`config.mk`:
```
export PLATFORM = ihp-sg13g2
export DESIGN_NAME = a_ctrl_stim_64
export DESIGN_NICKNAME = d
export VERILOG_FILES = /design/src/rtl/a_ctrl_stim_64.sv
export SDC_FILE = /design/constraint.sdc
export NUM_CORES = 1
export LEC_CHECK = 0
export ABC_AREA = 1
export BUFFER_PORTS_ARGS = -buffer_cell sg13g2_buf_2
export CAP_MARGIN = 15
export CORE_MARGIN = 30
export CORE_UTILIZATION = 55
export CTS_CLUSTER_DIAMETER = 40
export CTS_CLUSTER_SIZE = 5
export DETAILED_ROUTE_END_ITERATION = 8
export GPL_ROUTABILITY_DRIVEN = 0
export PLACE_DENSITY = 0.81
export RECOVER_POWER = 50
export SLEW_MARGIN = 20
export SYNTH_ARGS = -nofsm -noshare
export SYNTH_HDL_FRONTEND = slang
export SYNTH_SLANG_ARGS = --single-unit
```
`constraint.sdc`:
```
create_clock -name clk_ref -period 1.72 [get_ports clk_ref]
set_input_delay 0.172 -clock clk_ref [delete_from_list [all_inputs] [get_ports clk_ref]]
set_output_delay 0.172 -clock clk_ref [all_outputs]
set_load 0.01 [all_outputs]
```
`src/rtl/a_ctrl_stim_64.sv`:
```
// a_ctrl_stim_64: RAM-fed stimulus sequencer with one-vector prefetch; define LOOP_MODE_EN for endless wrap-around passes
module a_ctrl_stim_64 #(
    parameter int DATA_W = 64,
    parameter int ADDR_W = 10
) (
    input  logic              clk_ref,
    input  logic              rst,
    input  logic              start_i,
    input  logic              stop_i,
    input  logic              incr_i,
    input  logic [ADDR_W-1:0] nb_stim_i,
    output logic              mem_rd_o,
    output logic [ADDR_W-1:0] mem_addr_o,
    input  logic [DATA_W-1:0] mem_data_i,
    output logic [DATA_W-1:0] stimu_o,
    output logic              run_o,
    output logic [ADDR_W-1:0] stim_cnt_o,
    output logic [7:0]        loop_cnt_o,
    output logic              done_o
);
    typedef enum logic [2:0] {IDLE, FILL, RUN, PAUSE, DONE} state_t;
`ifdef LOOP_MODE_EN
    localparam bit LOOP = 1'b1;
`else
    localparam bit LOOP = 1'b0;
`endif
    state_t state, state_n;
    logic [ADDR_W-1:0] nb_q, addr_q, cnt_q, lim, addr_n;
    logic [DATA_W-1:0] stimu_q, nxt_q, src;
    logic nxt_v, rd_q, run_q, done_q;
    logic go, take, last, adv, wrap, more, rd;
    always_comb begin
        go      = state == IDLE && start_i;
        take    = state == RUN && incr_i && !stop_i;
        last    = cnt_q == nb_q;
        adv     = take && (LOOP || !last);
        wrap    = take && last && LOOP;
        lim     = go ? nb_stim_i : nb_q;
        more    = LOOP || addr_q < nb_q;
        addr_n  = (LOOP && addr_q == lim - ADDR_W'(1)) ? '0 : addr_q + ADDR_W'(1);
        // a new read is allowed only when its word will have a free slot next cycle
        rd      = (go && nb_stim_i != '0) || (state == FILL && more) ||
                  (state == RUN && !stop_i && more && (take || !(nxt_v || rd_q)));
        src     = rd_q ? mem_data_i : nxt_q;
        state_n = state;
        case (state)
            IDLE:    state_n = go ? (nb_stim_i != '0 ? FILL : DONE) : IDLE;
            FILL:    state_n = RUN;
            RUN:     state_n = stop_i ? PAUSE : (take && last && !LOOP) ? DONE : RUN;
            PAUSE:   state_n = stop_i ? PAUSE : RUN;
            default: state_n = IDLE;
        endcase
    end
    always_ff @(posedge clk_ref) begin
        if (rst) begin
            state   <= IDLE;
            nb_q    <= '0;
            addr_q  <= '0;
            cnt_q   <= '0;
            stimu_q <= '0;
            nxt_q   <= '0;
            nxt_v   <= 1'b0;
            rd_q    <= 1'b0;
            run_q   <= 1'b0;
            done_q  <= 1'b0;
        end else begin
            state  <= state_n;
            rd_q   <= rd;
            run_q  <= state_n == RUN && state != FILL;
            done_q <= state_n == DONE || wrap;
            if (rd)
                addr_q <= addr_n;
            else if (state == DONE)
                addr_q <= '0;
            if (go) begin
                nb_q    <= nb_stim_i;
                cnt_q   <= '0;
                stimu_q <= '0;
            end else if (state == FILL) begin
                stimu_q <= mem_data_i;
                cnt_q   <= ADDR_W'(1);
            end else if (adv) begin
                stimu_q <= src;
                cnt_q   <= last ? ADDR_W'(1) : cnt_q + ADDR_W'(1);
            end
            // park any returning word that was not consumed directly
            if (rd_q && !adv && state != FILL) begin
                nxt_q <= mem_data_i;
                nxt_v <= 1'b1;
            end else if (adv || go) begin
                nxt_v <= 1'b0;
            end
        end
    end
`ifdef LOOP_MODE_EN
    logic [7:0] loop_q;
    always_ff @(posedge clk_ref) begin
        if (rst || go)
            loop_q <= '0;
        else if (wrap && loop_q != 8'hFF)
            loop_q <= loop_q + 8'd1;
    end
    assign loop_cnt_o = loop_q;
`else
    assign loop_cnt_o = '0;
`endif
    assign mem_rd_o   = rd;
    assign mem_addr_o = rd ? addr_q : '0;
    assign stimu_o    = stimu_q;
    assign run_o      = run_q;
    assign stim_cnt_o = cnt_q;
    assign done_o     = done_q;
endmodule
```
* Yosys cells after proc, flatten, opt, wreduce, memory -nomap -nowiden *
Cells that the tools add are included.

word-level totals
  bits of input ports = 79
  flip-flop bits (word level) = 165
  word-level logic and storage cells = 68

cells by class
  mux-type cells = 17
  order comparisons = 1
  equal/unequal tests = 8
  reduce and logical (&&, ||, !) cells = 29
  add/sub/neg operators = 2

operators with widths
  kind                     count
  $mux W64                 3
  $mux W10                 4
  $add A10 B1 Y10 const B  2
  $logic_and A1 B1 Y1      13
  $mux W3                  4
  $pmux W3 S4              1
  $eq A10 B10 Y1           1
  $lt A10 B10 Y1           1
  $reduce_bool A10 Y1      1
  $eq A3 B2 Y1 const B     3
  $eq A3 B3 Y1 const B     2
  $reduce_bool A2 Y1       3
  $logic_or A1 B1 Y1       5
  $mux W1                  5
  $logic_not A1 Y1         4
  $eq A3 B1 Y1 const B     1
  $logic_not A3 Y1         1
  $ne A3 B1 Y1 const B     1
  $reduce_or A3 Y1         1
  $reduce_or A2 Y1         1

* Logic depth before layout (Yosys ltp) *
Gate-level depths: netlist of run 1.

  depth in word-level cells = 9
  mapped depth = 17
  mapped depth without buffers = 16

* Worst setup path after synthesis of run 1 *
No wires, ideal clock.

  kind = reg-to-reg
  start point = register cnt_q[0] (netlist: stim_cnt_o[0])
  end point = register nxt_q[18]
  data arrival time = 1.167 ns
  stages on the path, launching flop included = 12
  path slack = 0.429 ns
  buffers on the path = 2
  data required time = 1.597 ns
  cells stage by stage = dfrbpq_1 > xor2_1 > nor4_2 > nand2_2 > nand2_2 > inv_4 > nor2_2 > nand2_2 > buf_8 > buf_4 > o21ai_1 > a21oi_1

between the ends
  cells in the longest elaborated chain, start to end = 6

ends and longest elaborated chain
  element                            RTL line  source
  start, declared                    28        logic [ADDR_W-1:0] nb_q, addr_q, cnt_q, lim, addr_n;
  start signal, assigned             84        cnt_q <= last ? ADDR_W'(1) : cnt_q + ADDR_W'(1);
  $eq A10 B10 Y1                     35        last = cnt_q == nb_q;
  $logic_not A1 Y1                   36        adv = take && (LOOP || !last);
  $logic_and A1 B1 Y1                36
  $logic_not A1 Y1                   87        if (rd_q && !adv && state != FILL) begin
  $logic_and A1 B1 Y1 (2 in series)  87
  end signal, assigned               88        nxt_q <= mem_data_i;
  end, declared                      29        logic [DATA_W-1:0] stimu_q, nxt_q, src;

Every way passes these cells.
A chain may end at the register's enable or synchronous reset.

* Worst setup path after layout of run 1 *
  start point = register state[2]
  end point = output mem_addr_o[1]

between the ends
  cells in the longest elaborated chain, start to end = 7
  elaborated cells between the ends (all ways) = 15

ends and longest elaborated chain
  element                            RTL line  source
  start, declared                    27        state_t state, state_n;
  start signal, assigned             67        state <= state_n;
  $eq A3 B2 Y1                       34, 43
  $logic_and A1 B1 Y1 (2 in series)  34        take = state == RUN && incr_i && !stop_i;
  $logic_or A1 B1 Y1                 43        (state == RUN && !stop_i && more && (take || !(nxt_v || rd_q)));
  $logic_and A1 B1 Y1                43
  $logic_or A1 B1 Y1 *               42        rd = (go && nb_stim_i != '0) || (state == FILL && more) ||
  $mux W10 *                         108       assign mem_addr_o = rd ? addr_q : '0;
  end, declared                      13        output logic [ADDR_W-1:0] mem_addr_o,

Every way passes the cells marked *; elsewhere a longest branch is shown, timed or not.

==> summary.md, run 1 <==
| Metric | Value |
|---|---|
| Synth area leader | `dfrbpq_1` |
| Final WS setup | `between 0.02 and 0.03 ns` |
| GRT Total Usage | `about 8.6%` |
| Switching part of the total power | `between 10% and 20%` |
| Largest net degree at the start of global routing | `17` |
| Flop2flop setup slack | `roughly 0.050 ns` |
| Die Width | `about 220 um` |
| Initial Util | `around 57%` |
| Reg2Reg Depth | `21` |
| Clock Skew | `about 0.0065 ns` |
| Crit Path Category | `reg2out` |
| Worst hold endpoint | `nxt_q[60]$_SDFFE_PP0P_` |
| Yosys warns | `1` |
| I/O pin cnt | `approximately 170` |
| Crit path launch type | `register` |
| Start point of the worst hold path | `mem_data_i[60]` |
| Syn Area/Cell | `15.84 um2` |
| Clk pwr share | `a little under two fifths` |
| Area delta synth->final | `33.82%` |
| Post-Syn Area | `about 15,000 um2` |
| Post-layout nets | `1,461` |
| Worst slew pin tran | `roughly 0.46 ns` |
| Worst-path maximum fanout | `6` |
| DIE AREA | `49,620 um2` |
| Total congestion overflow | `0` |
| Final Setup Violations | `0` |
| Net Sw Power | `2.113 mW` |
| Gate Count Post-Synth | `between 900 and 1k` |
| Vias in the first global route | `roughly 7.4k` |
| DP Wirelength | `roughly 26,000 um` |
| Yosys top cell area share | `between 50% and 60%` |
| Combinational power share | `11.1%` |
| Final slew viol count | `0` |
| CTS Sinks | `~160` |
| Commonest non-fill, non-tap cell in the layout | `a21oi_1` |
| # Taps | `0` |
| CP Cell Sequence | `nor2_2, nand3_1, nor2b_2, nor3_2, a21oi_2, nand2_2, nand2_2, inv_4, buf_8, nor2_2, buf_2` |
| FF+latch count, synth | `between 150 and 200` |
| Synth area leaders | `dfrbpq_1, a21oi_1, o21ai_1` |
| Routed len/inst | `around 24 um` |
| Fin. Hold Viols | `0` |
| Peak supply drop | `0.01104 V` |
| DRT iter0 DRCs | `just under 400` |
| Pwr/cell area | `561.6 nW/um2` |
| Failing checks | `max-fanout violations` |
| Max cap viols | `0` |
| Reg2reg start | `nb_q[2]$_SDFFE_PP0P_` |
| Clk buf depth | `3` |
| Buffers on Ports | `165` |
| Die Span Y | `roughly 220 um` |
| Initial antenna violation count | `0` |
| CTS buffer count | `49` |
| Fmax | `590.6 MHz` |
| First-pass GRT wire length | `49,220 um` |
| Flop pwr share | `around 52%` |
| WP data arrival | `1.52 ns` |
| Seq/Total Area, Yosys | `55.14%` |
| Int Pwr | `~8.8 mW` |
| Crit path time final | `~1.7 ns` |
| Row count | `42` |
| Fraction of layout cells with a size suffix above 1 | `16.26%` |
| Pins over their fanout limit | `1` |
| Fin Hold WS | `0.01865 ns` |
| N_diodes | `0` |
| Core ar. | `roughly 26,000 um2` |
| CP Capture Type | `output port` |
| Final period util | `a little under 100%` |
| Final WL | `between 30,000 and 40,000 um` |
| Residual DRC | `0` |
| Clock tree from TritonCTS | `done` |
| Yosys cell types | `33` |
| Total iterations of the first detailed-routing run | `5` |
| Slowest cell on crit path | `dfrbpq_2` |
| Max-slew headroom | `between 80% and 90%` |
| Worst slack at placement | `0.08106 ns` |
| Most frequent cells in the layout | `a21oi_1, buf_1, tiehi` |
| Routed vias | `7,479` |
| Clk Latency, worst-skew pair | `about 0.37 ns` |
| Hold Crit Depth | `3` |
| Hold WC Path Type | `in2reg` |
| Largest stage delay, worst path | `0.21 ns` |
| Reg-to-Reg End | `addr_q[1]$_SDFFE_PP0P_` |
| Final ANT Viol Nets | `0` |
| H-tree Lvls | `5` |
| RSZ-0062 raised after global routing | `yes` |
| Leakage | `515.0 nW` |
| Clock Pin Slew Worst Setup and Hold Paths | `roughly 0.030 ns` |
| Critical Path RT | `around 1.6 ns` |
| Clock Root Buffer | `buf_8` |
| Routed vias/inst | `approximately 5.4` |
| Outcome | `finished with violations` |
final cells by class:
cell class	instances	area, um2
Fill cell	1178	6260
Tie cell	172	1248
Timing Repair Buffer	314	2714
Clock buffer	49	1504
Inverter	105	598.8
Sequential cell	164	8058
Clock inverter	4	21.77
Multi-Input combinational cell	576	5352
Yosys cell counts (all sizes together):
library cell / instances
nor3: 9
nor2b: 69
nand2: 41
a21oi: 222
tielo: 1
xor2: 6
a21o: 1
xnor2: 9
dfrbpq: 164
inv: 105
nand3: 16
nor4: 4
nand2b: 1
buf: 73
a22oi: 3
and2: 1
nand4: 9
o21ai: 143
tiehi: 1
or4: 1
nor2: 38
nand3b: 2
and3: 1
stage by stage:
step,area (um2),TNS (ns),power [mW],utilization [%],instances
2_1_floorplan,15800,0,6.427,-,1090
3_3_place_gp,17510,0,6.804,67.98,1292
3_5_place_dp,17510,0,6.839,67.98,1292
4_1_cts,19290,-0.005053,10.92,74.90,1365
5_1_grt,19500,-1.581,11.30,75.70,1384
6_report,19500,0,10.95,75.70,1384
state kept, by name (all words and copies together), names as in the netlist:
register    flops
rd_q            1
run_o           1
stim_cnt_o     10
nxt_v           1
stimu_o        64
state           3
nxt_q          64
nb_q           10
addr_q         10
worst max-delay path: cells and delay by family (launching register included):
kind	cells	cell delay, ns
compound gates	1	0.09
simple gates	7	0.62
flops	1	0.21
buf+inv	3	0.23
layer usage:
layer   vias to the layer above  wire length, um  track usage [%]  share of wire [%]
Metal2                     3338            18310            21.72                 55
Metal5                        -                0                0                  0
Metal1                     3974                -                -                  -
Metal4                        0             1202           0.5260                3.6
Metal3                      167            14050            13.27                 42
power by group through the flow:
stage          Clock [mW]  Combinational (mW)  Sequential [mW]
2_1_floorplan           0               0.693             5.73
3_3_place_gp            0                1.07             5.74
3_5_place_dp            0                1.09             5.75
4_1_cts              4.05                1.15             5.71
5_1_grt              4.21                1.36             5.73
6_report             4.02                1.22             5.71
timing repair:
item | in CTS | in global routing
hold endpoints to repair | 8 | 0
setup buffers | 13 | 21
setup endpoints to repair | 11 | 94
hold buffers | 7 | 0
pin swaps | 4 | 13
resized for setup | 12 | 47
worst max path at each step:
stage | start | cells after the start | end
2_1_floorplan | stim_cnt_o[0]$_SDFFE_PP0P_ | 11 | nxt_q[18]$_SDFFE_PP0P_
3_3_place_gp | state[2]$_SDFF_PP0_ | 11 | mem_addr_o[3]
3_5_place_dp | stim_cnt_o[0]$_SDFFE_PP0P_ | 11 | nxt_q[12]$_SDFFE_PP0P_
4_1_cts | state[1]$_SDFF_PP0_ | 12 | mem_addr_o[6]
5_1_grt | nb_q[4]$_SDFFE_PP0P_ | 16 | mem_addr_o[3]
6_report | state[2]$_SDFF_PP0_ | 11 | mem_addr_o[1]
cells by family after synthesis:
kind of cell | share of synthesized area [%]
AOI/OAI and AO/OA | 23.04
xor gates and xnor gates | 1.494
buffers and inverters | 8.580
DFF | 55.14
other | 0.09963
and+or+nand+nor | 11.64
Power figures use the tool's default switching activity.
==> run 2: changes to the inputs <==
--- a/config.mk
+++ b/config.mk
@@ -9,12 +9,12 @@
 export BUFFER_PORTS_ARGS = -buffer_cell sg13g2_buf_2
 export CAP_MARGIN = 15
 export CORE_MARGIN = 30
-export CORE_UTILIZATION = 55
+export CORE_UTILIZATION = 35
 export CTS_CLUSTER_DIAMETER = 40
 export CTS_CLUSTER_SIZE = 5
 export DETAILED_ROUTE_END_ITERATION = 8
 export GPL_ROUTABILITY_DRIVEN = 0
-export PLACE_DENSITY = 0.81
+export PLACE_DENSITY = 0.55
 export RECOVER_POWER = 50
 export SLEW_MARGIN = 20
 export SYNTH_ARGS = -nofsm -noshare
==> constraint.sdc (replaced) <==
create_clock -name clk_ref -period 2 [get_ports clk_ref]
set_input_delay 0.2 -clock clk_ref [delete_from_list [all_inputs] [get_ports clk_ref]]
set_output_delay 0.2 -clock clk_ref [all_outputs]
set_load 0.01 [all_outputs]
==> summary.md, run 2 (synthesis results as in run 1) <==
| Metric | Value |
|---|---|
| Critical Path RT | `1.80 ns (was 1.55 ns)` |
| Finished Core Util | `46.62% (was 75.70%)` |
| Vias in the first global route | `7,539 (was 7,441)` |
| DIE AREA | `69,710 um2 (was 49,620 um2)` |
| CTS Sinks | `164 (unchanged)` |
| Area delta synth->final | `30.47% (was 33.82%)` |
| DRT iter0 DRCs | `275 (was 391)` |
| Clk Latency, worst-skew pair | `0.36 ns (was 0.37 ns)` |
| Failing checks | `max-fanout violations (unchanged)` |
| CP Cell Sequence | `inv_1, nor2_2, nand3_1, nor2b_2, nor3_1, a21oi_1, nand2_2, nand2_2, buf_4, nand2_1, inv_1, buf_2 (was nor2_2, nand3_1, nor2b_2, nor3_2, a21oi_2, nand2_2, nand2_2, inv_4, buf_8, nor2_2, buf_2)` |
| Buffers on Ports | `165 (unchanged)` |
| Initial antenna violation count | `0 (unchanged)` |
| Initial Util | `35.73% (was 56.57%)` |
| Slowest cell on crit path | `dfrbpq_1 (was dfrbpq_2)` |
| Fraction of layout cells with a size suffix above 1 | `12.68% (was 16.26%)` |
| Clock Root Buffer | `buf_8 (unchanged)` |
| Row count | `53 (was 42)` |
| CP bufs+invs | `4 (was 3)` |
| Clk buf depth | `3 (unchanged)` |
| Most frequent cells in the layout | `a21oi_1, buf_1, dfrbpq_1, tiehi, o21ai_1 (was a21oi_1, buf_1, tiehi)` |
| # Taps | `0 (unchanged)` |
| Outcome | `finished with violations (unchanged)` |
| GRT Total Usage | `6.431% (was 8.637%)` |
| Leakage | `1444 nW (was 515.0 nW)` |
| Pins over their fanout limit | `1 (unchanged)` |
| I/O pin cnt | `174 (unchanged)` |
| Crit Path Category | `reg2out (unchanged)` |
| Clock tree from TritonCTS | `done (unchanged)` |
| Clock Skew | `0.005419 ns (was 0.006500 ns)` |
| Crit-path leading delay family | `simple AND/OR/NAND/NOR gates (unchanged)` |
| Total congestion overflow | `0 (unchanged)` |
| Commonest non-fill, non-tap cell in the layout | `a21oi_1 (unchanged)` |
| Final WL | `33,860 um (was 33,570 um)` |
| WP data arrival | `1.64 ns (was 1.52 ns)` |
| H-tree Lvls | `5 (unchanged)` |
| Largest net degree at the start of global routing | `17 (unchanged)` |
| Die Span Y | `264.0 um (was 222.8 um)` |
| Placed Cells | `1,303 (was 1,292)` |
| Fmax | `between 500 and 600 MHz` |
| Finished Layout Cells | `1,356 (was 1,384)` |
| Worst slew pin tran | `0.2704 ns (was 0.4552 ns)` |
| Worst slack at placement | `0.3196 ns (was 0.08106 ns)` |
| CP Capture Type | `output port (unchanged)` |
| Crit path time final | `about 1.8 ns` |
| Total iterations of the first detailed-routing run | `4 (was 5)` |
| Final slew viol count | `0 (unchanged)` |
| Peak supply drop | `0.006591 V (was 0.01104 V)` |
| DP Wirelength | `27,470 um (was 25,700 um)` |
| Routed vias/inst | `5.219 (was 5.404)` |
| First-pass GRT wire length | `50,940 um (was 49,220 um)` |
| Die Width | `264.0 um (was 222.8 um)` |
| Max-slew headroom | `89.21% (was 81.85%)` |
| Routed vias | `7,077 (was 7,479)` |
| Setup Buffers After CTS | `0 (was 13)` |
| Final ANT Viol Nets | `0 (unchanged)` |
| Crit path launch type | `register (unchanged)` |
| Hold WC Path Type | `in2reg (unchanged)` |
| CTS buffer count | `49 (unchanged)` |
| Fin. Hold Viols | `0 (unchanged)` |
| Largest stage delay, worst path | `0.21 ns (about the same)` |
| Clock Pin Slew Worst Setup and Hold Paths | `0.03 ns (about the same)` |
| Final WS setup | `0.1623 ns (was 0.02684 ns)` |
| Pwr/cell area | `490.1 nW/um2 (was 561.6 nW/um2)` |
| Routed len/inst | `24.97 um (was 24.25 um)` |
| Core ar. | `40,770 um2 (was 25,760 um2)` |
| Final period util | `just over 90%` |
| Post-layout nets | `1,433 (was 1,461)` |
| Max cap viols | `0 (unchanged)` |
| Residual DRC | `0 (unchanged)` |
| N_diodes | `0 (unchanged)` |
| Final Setup Violations | `0 (unchanged)` |
| Worst-path maximum fanout | `8 (was 6)` |
-- run 2: cell types whose count changed in the layout (fill, tap and decap cells not counted), moves of 3 or more --
cell,previous run,this run
buf_2,110,95
buf_8,40,36
dfrbpq_1,151,164
dfrbpq_2,13,0
dlygate4sd3_1,7,0
inv_1,102,105
inv_4,4,1
nand2_1,31,36
nand2_2,10,5
nor2_1,25,33
nor2_2,13,5
-- run 2: area by class of cell --
cell class	instances	area, um2
clock buffers	49	1504
clock inverters	4	21.77
repair buffers	286	2355
flip-flops and latches	164	8034
tie cells	172	1248
multi-input cells	576	5264
fillers	2526	21760
inverters	105	582.4
-- run 2: timing repair --
item	in CTS	in global routing
hold buffers	0	0
gates resized for setup	0	7
endpoints found under the setup margin	0	11
-- run 2: final timing paths --
path                               from                     end  slack, ns  cells past startpoint
max reg2reg  stim_cnt_o[0]$_SDFFE_PP0P_  nxt_q[40]$_SDFFE_PP0P_       0.22                     12
min                                 rst      nxt_v$_SDFFE_PP0P_       0.03                      2
max                 state[1]$_SDFF_PP0_           mem_addr_o[0]       0.16                     12
min reg2reg      nxt_q[58]$_SDFFE_PP0P_  nxt_q[58]$_SDFFE_PP0P_       0.29                      2
-- run 2: per-layer routing --
layer / global-route usage (%) / up-vias / wire [um]
Metal3: 11.03 / 69 / 15880
Metal5: 0 / - / 0
Metal2: 15.05 / 3103 / 17670
Metal1: - / 3905 / -
Metal4: 0.02487 / 0 / 312
-- run 2: power by group --
group | internal, mW | switching (mW) | total, mW
clock | 2.38 | 1.09 | 3.47
combinational | 0.354 | 0.588 | 0.942
sequential | 4.80 | 0.101 | 4.91
-- run 2: metrics by stage --
stage                      TNS (ns)  hold WS, ns  power [mW]  instance area, um2
after floorplan                   0       0.2666       5.527               15800
after global placement            0       0.2752       5.903               17610
after detailed placement          0       0.2800       5.913               17610
after CTS                         0      0.01377       9.415               19140
after global routing      -0.002027     0.006234       9.688               19010
final                             0      0.02755       9.316               19010
==> run 3: changes to the inputs <==
--- a/config.mk
+++ b/config.mk
@@ -10,6 +10,7 @@
 export CAP_MARGIN = 15
 export CORE_MARGIN = 30
 export CORE_UTILIZATION = 35
+export CTS_BUF_LIST = sg13g2_buf_16
 export CTS_CLUSTER_DIAMETER = 40
 export CTS_CLUSTER_SIZE = 5
 export DETAILED_ROUTE_END_ITERATION = 8
==> summary.md, run 3 (synthesis results as in run 1) <==
| Metric | Value |
|---|---|
| Outcome | `finished with violations (unchanged)` |
| Failing checks | `max-fanout violations (unchanged)` |
| Final Setup Violations | `0 (unchanged)` |
| Crit Path Category | `reg2out (unchanged)` |
| Row count | `53 (unchanged)` |
| Core ar. | `40,770 um2 (unchanged)` |
| Vias in the first global route | `7,535 (was 7,539)` |
| Fin Hold WS | `0.1078 ns (was 0.02755 ns)` |
| Buffers on Ports | `165 (unchanged)` |
| Final period util | `90.38% (was 91.89%)` |
| Final slew viol count | `0 (unchanged)` |
| Total congestion overflow | `0 (unchanged)` |
| Crit path time final | `1.808 ns (was 1.838 ns)` |
| Worst-path maximum fanout | `8 (unchanged)` |
| DIE AREA | `69,710 um2 (unchanged)` |
| Total iterations of the first detailed-routing run | `4 (unchanged)` |
| DP Wirelength | `27,470 um (unchanged)` |
| Pwr/cell area | `542.1 nW/um2 (was 490.1 nW/um2)` |
| Crit. Startpoint | `addr_q[3]$_SDFFE_PP0P_ (was state[1]$_SDFF_PP0_)` |
| DP Area | `17,610 um2 (unchanged)` |
| Critical Path RT | `1.80 ns (about the same)` |
| Critical Path Most Common Cell | `nand2_1` |
| WP data arrival | `1.61 ns (was 1.64 ns)` |
| Final instance area | `19,720 um2 (was 19,010 um2)` |
| Finished Layout Cells | `1,356 (unchanged)` |
| Routed vias/inst | `5.204 (was 5.219)` |
| Clock Skew | `0.005534 ns (was 0.005419 ns)` |
| Max cap viols | `0 (unchanged)` |
| Slowest cell on crit path | `dfrbpq_1 (unchanged)` |
| Placed Cells | `1,303 (unchanged)` |
| Clock Root Buffer | `buf_16 (was buf_8)` |
| Clk buf depth | `3 (unchanged)` |
| Crit-path leading delay family | `simple AND/OR/NAND/NOR gates (unchanged)` |
| Peak supply drop | `0.01000 V (was 0.006591 V)` |
| Routed vias | `7,056 (was 7,077)` |
| Clk Latency, worst-skew pair | `0.28 ns (was 0.36 ns)` |
| Most frequent cells in the layout | `a21oi_1, buf_1, dfrbpq_1, tiehi, o21ai_1 (unchanged)` |
| Die Span Y | `264.0 um (unchanged)` |
| Commonest non-fill, non-tap cell in the layout | `a21oi_1 (unchanged)` |
| Clock Pin Slew Worst Setup and Hold Paths | `0.02 ns (was 0.03 ns)` |
| Final ANT Viol Nets | `0 (unchanged)` |
| Worst slew pin tran | `0.2553 ns (was 0.2704 ns)` |
| CP Capture Point | `mem_addr_o[1] (was mem_addr_o[0])` |
| Post-layout nets | `1,433 (unchanged)` |
| Pins over their fanout limit | `1 (unchanged)` |
| Fmax | `553.2 MHz (was 544.2 MHz)` |
| CTS Sinks | `164 (unchanged)` |
| First-pass GRT wire length | `51,080 um (was 50,940 um)` |
| Largest stage delay, worst path | `0.21 ns (about the same)` |
| GRT Total Usage | `6.449% (was 6.431%)` |
| DRT iter0 DRCs | `302 (was 275)` |
| Crit path launch type | `register (unchanged)` |
| Clock tree from TritonCTS | `done (unchanged)` |
| Setup Buffers After CTS | `0 (unchanged)` |
| Reg-to-Reg End | `nxt_q[40]$_SDFFE_PP0P_ (unchanged)` |
| Reg2Reg Depth | `12 (unchanged)` |
| Reg2reg start | `stim_cnt_o[0]$_SDFFE_PP0P_ (unchanged)` |
| Stages on worst setup path | `15 (was 12)` |
| Initial antenna violation count | `0 (unchanged)` |
| Residual DRC | `0 (unchanged)` |
| Overall Power | `10.69 mW (was 9.316 mW)` |
| Fin. Hold Viols | `0 (unchanged)` |
| Hold Crit Depth | `2 (unchanged)` |
| Hold_buf cts | `0 (unchanged)` |
| Fraction of layout cells with a size suffix above 1 | `12.54% (was 12.68%)` |
| # Taps | `0 (unchanged)` |
| CTS buffer count | `49 (unchanged)` |
| Hold WC Path Type | `in2reg (unchanged)` |
| Post-Route Setup TNS | `0 ns (unchanged)` |
| Post-cts repair resize count | `0 (unchanged)` |
| Area delta synth->final | `35.35% (was 30.47%)` |
| CP Cell Sequence | `inv_1, o21ai_1, nor2_1, nand2_1, nand2_1, nand2_1, nand2_1, nand2_1, nand2_1, nand2_2, nand2_2, inv_2, buf_1, nor2_1, buf_2 (was inv_1, nor2_2, nand3_1, nor2b_2, nor3_1, a21oi_1, nand2_2, nand2_2, buf_4, nand2_1, inv_1, buf_2)` |
| Flop2flop setup slack | `0.26 ns (was 0.22 ns)` |
| CP bufs+invs | `4 (unchanged)` |
| Max-slew headroom | `89.82% (was 89.21%)` |
| Final WL | `33,890 um (was 33,860 um)` |
| Initial Util | `35.73% (unchanged)` |
| Finished Core Util | `48.37% (was 46.62%)` |
| Largest net degree at the start of global routing | `17 (unchanged)` |
| I/O pin cnt | `174 (unchanged)` |
| H-tree Lvls | `5 (unchanged)` |
| Routed len/inst | `24.99 um (was 24.97 um)` |
| CP Capture Type | `output port (unchanged)` |
| Die Width | `264.0 um (unchanged)` |
| Leakage | `1422 nW (was 1444 nW)` |
| Worst slack at placement | `0.3196 ns (unchanged)` |
| Final WS setup | `0.1924 ns (was 0.1623 ns)` |
| N_diodes | `0 (unchanged)` |
run 3: worst min-delay path by stage:
stage | from | endpoint | slack [ns]
after global placement | nxt_q[60]$_SDFFE_PP0P_ | nxt_q[60]$_SDFFE_PP0P_ | 0.28
after detailed placement | nxt_q[58]$_SDFFE_PP0P_ | nxt_q[58]$_SDFFE_PP0P_ | 0.28
after global routing | mem_data_i[58] | nxt_q[58]$_SDFFE_PP0P_ | 0.09
after floorplan | nxt_q[63]$_SDFFE_PP0P_ | nxt_q[63]$_SDFFE_PP0P_ | 0.27
after CTS | rst | nxt_v$_SDFFE_PP0P_ | 0.09
final | rst | nxt_v$_SDFFE_PP0P_ | 0.11
run 3: routing by layer:
metal / share of wire (%) / up-vias / track usage [%] / wire, um
Metal1: - / 3898 / - / -
Metal2: 52 / 3081 / 15.12 / 17520
Metal3: 47 / 77 / 11.06 / 15890
Metal4: 1.4 / 0 / 0 / 487
Metal5: 0 / - / 0 / 0
run 3: cell type report:
class / instances / area [um2]
multi-input cells: 576 / 5271
flip-flops and latches: 164 / 8034
fillers: 2464 / 21050
clock buffers: 49 / 2223
clock inverters: 4 / 21.77
inverters: 105 / 580.6
repair buffers: 286 / 2342
tie cells: 172 / 1248
run 3: where the power goes:
group	switching (mW)	internal (mW)	total (mW)
sequential	0.101	4.81	4.91
clock	1.29	3.55	4.84
combinational	0.588	0.351	0.939
run 3: worst reg2reg max path, stage by stage, from the launching register on:
cell,delay (ns)
dfrbpq_1,0.27
xor2_1,0.12
nor4_2,0.16
nand2_1,0.14
nand2_2,0.13
inv_4,0.06
nor2_2,0.07
nand2_2,0.15
buf_4,0.14
buf_8,0.09
buf_1,0.12
o21ai_1,0.12
a21oi_1,0.05
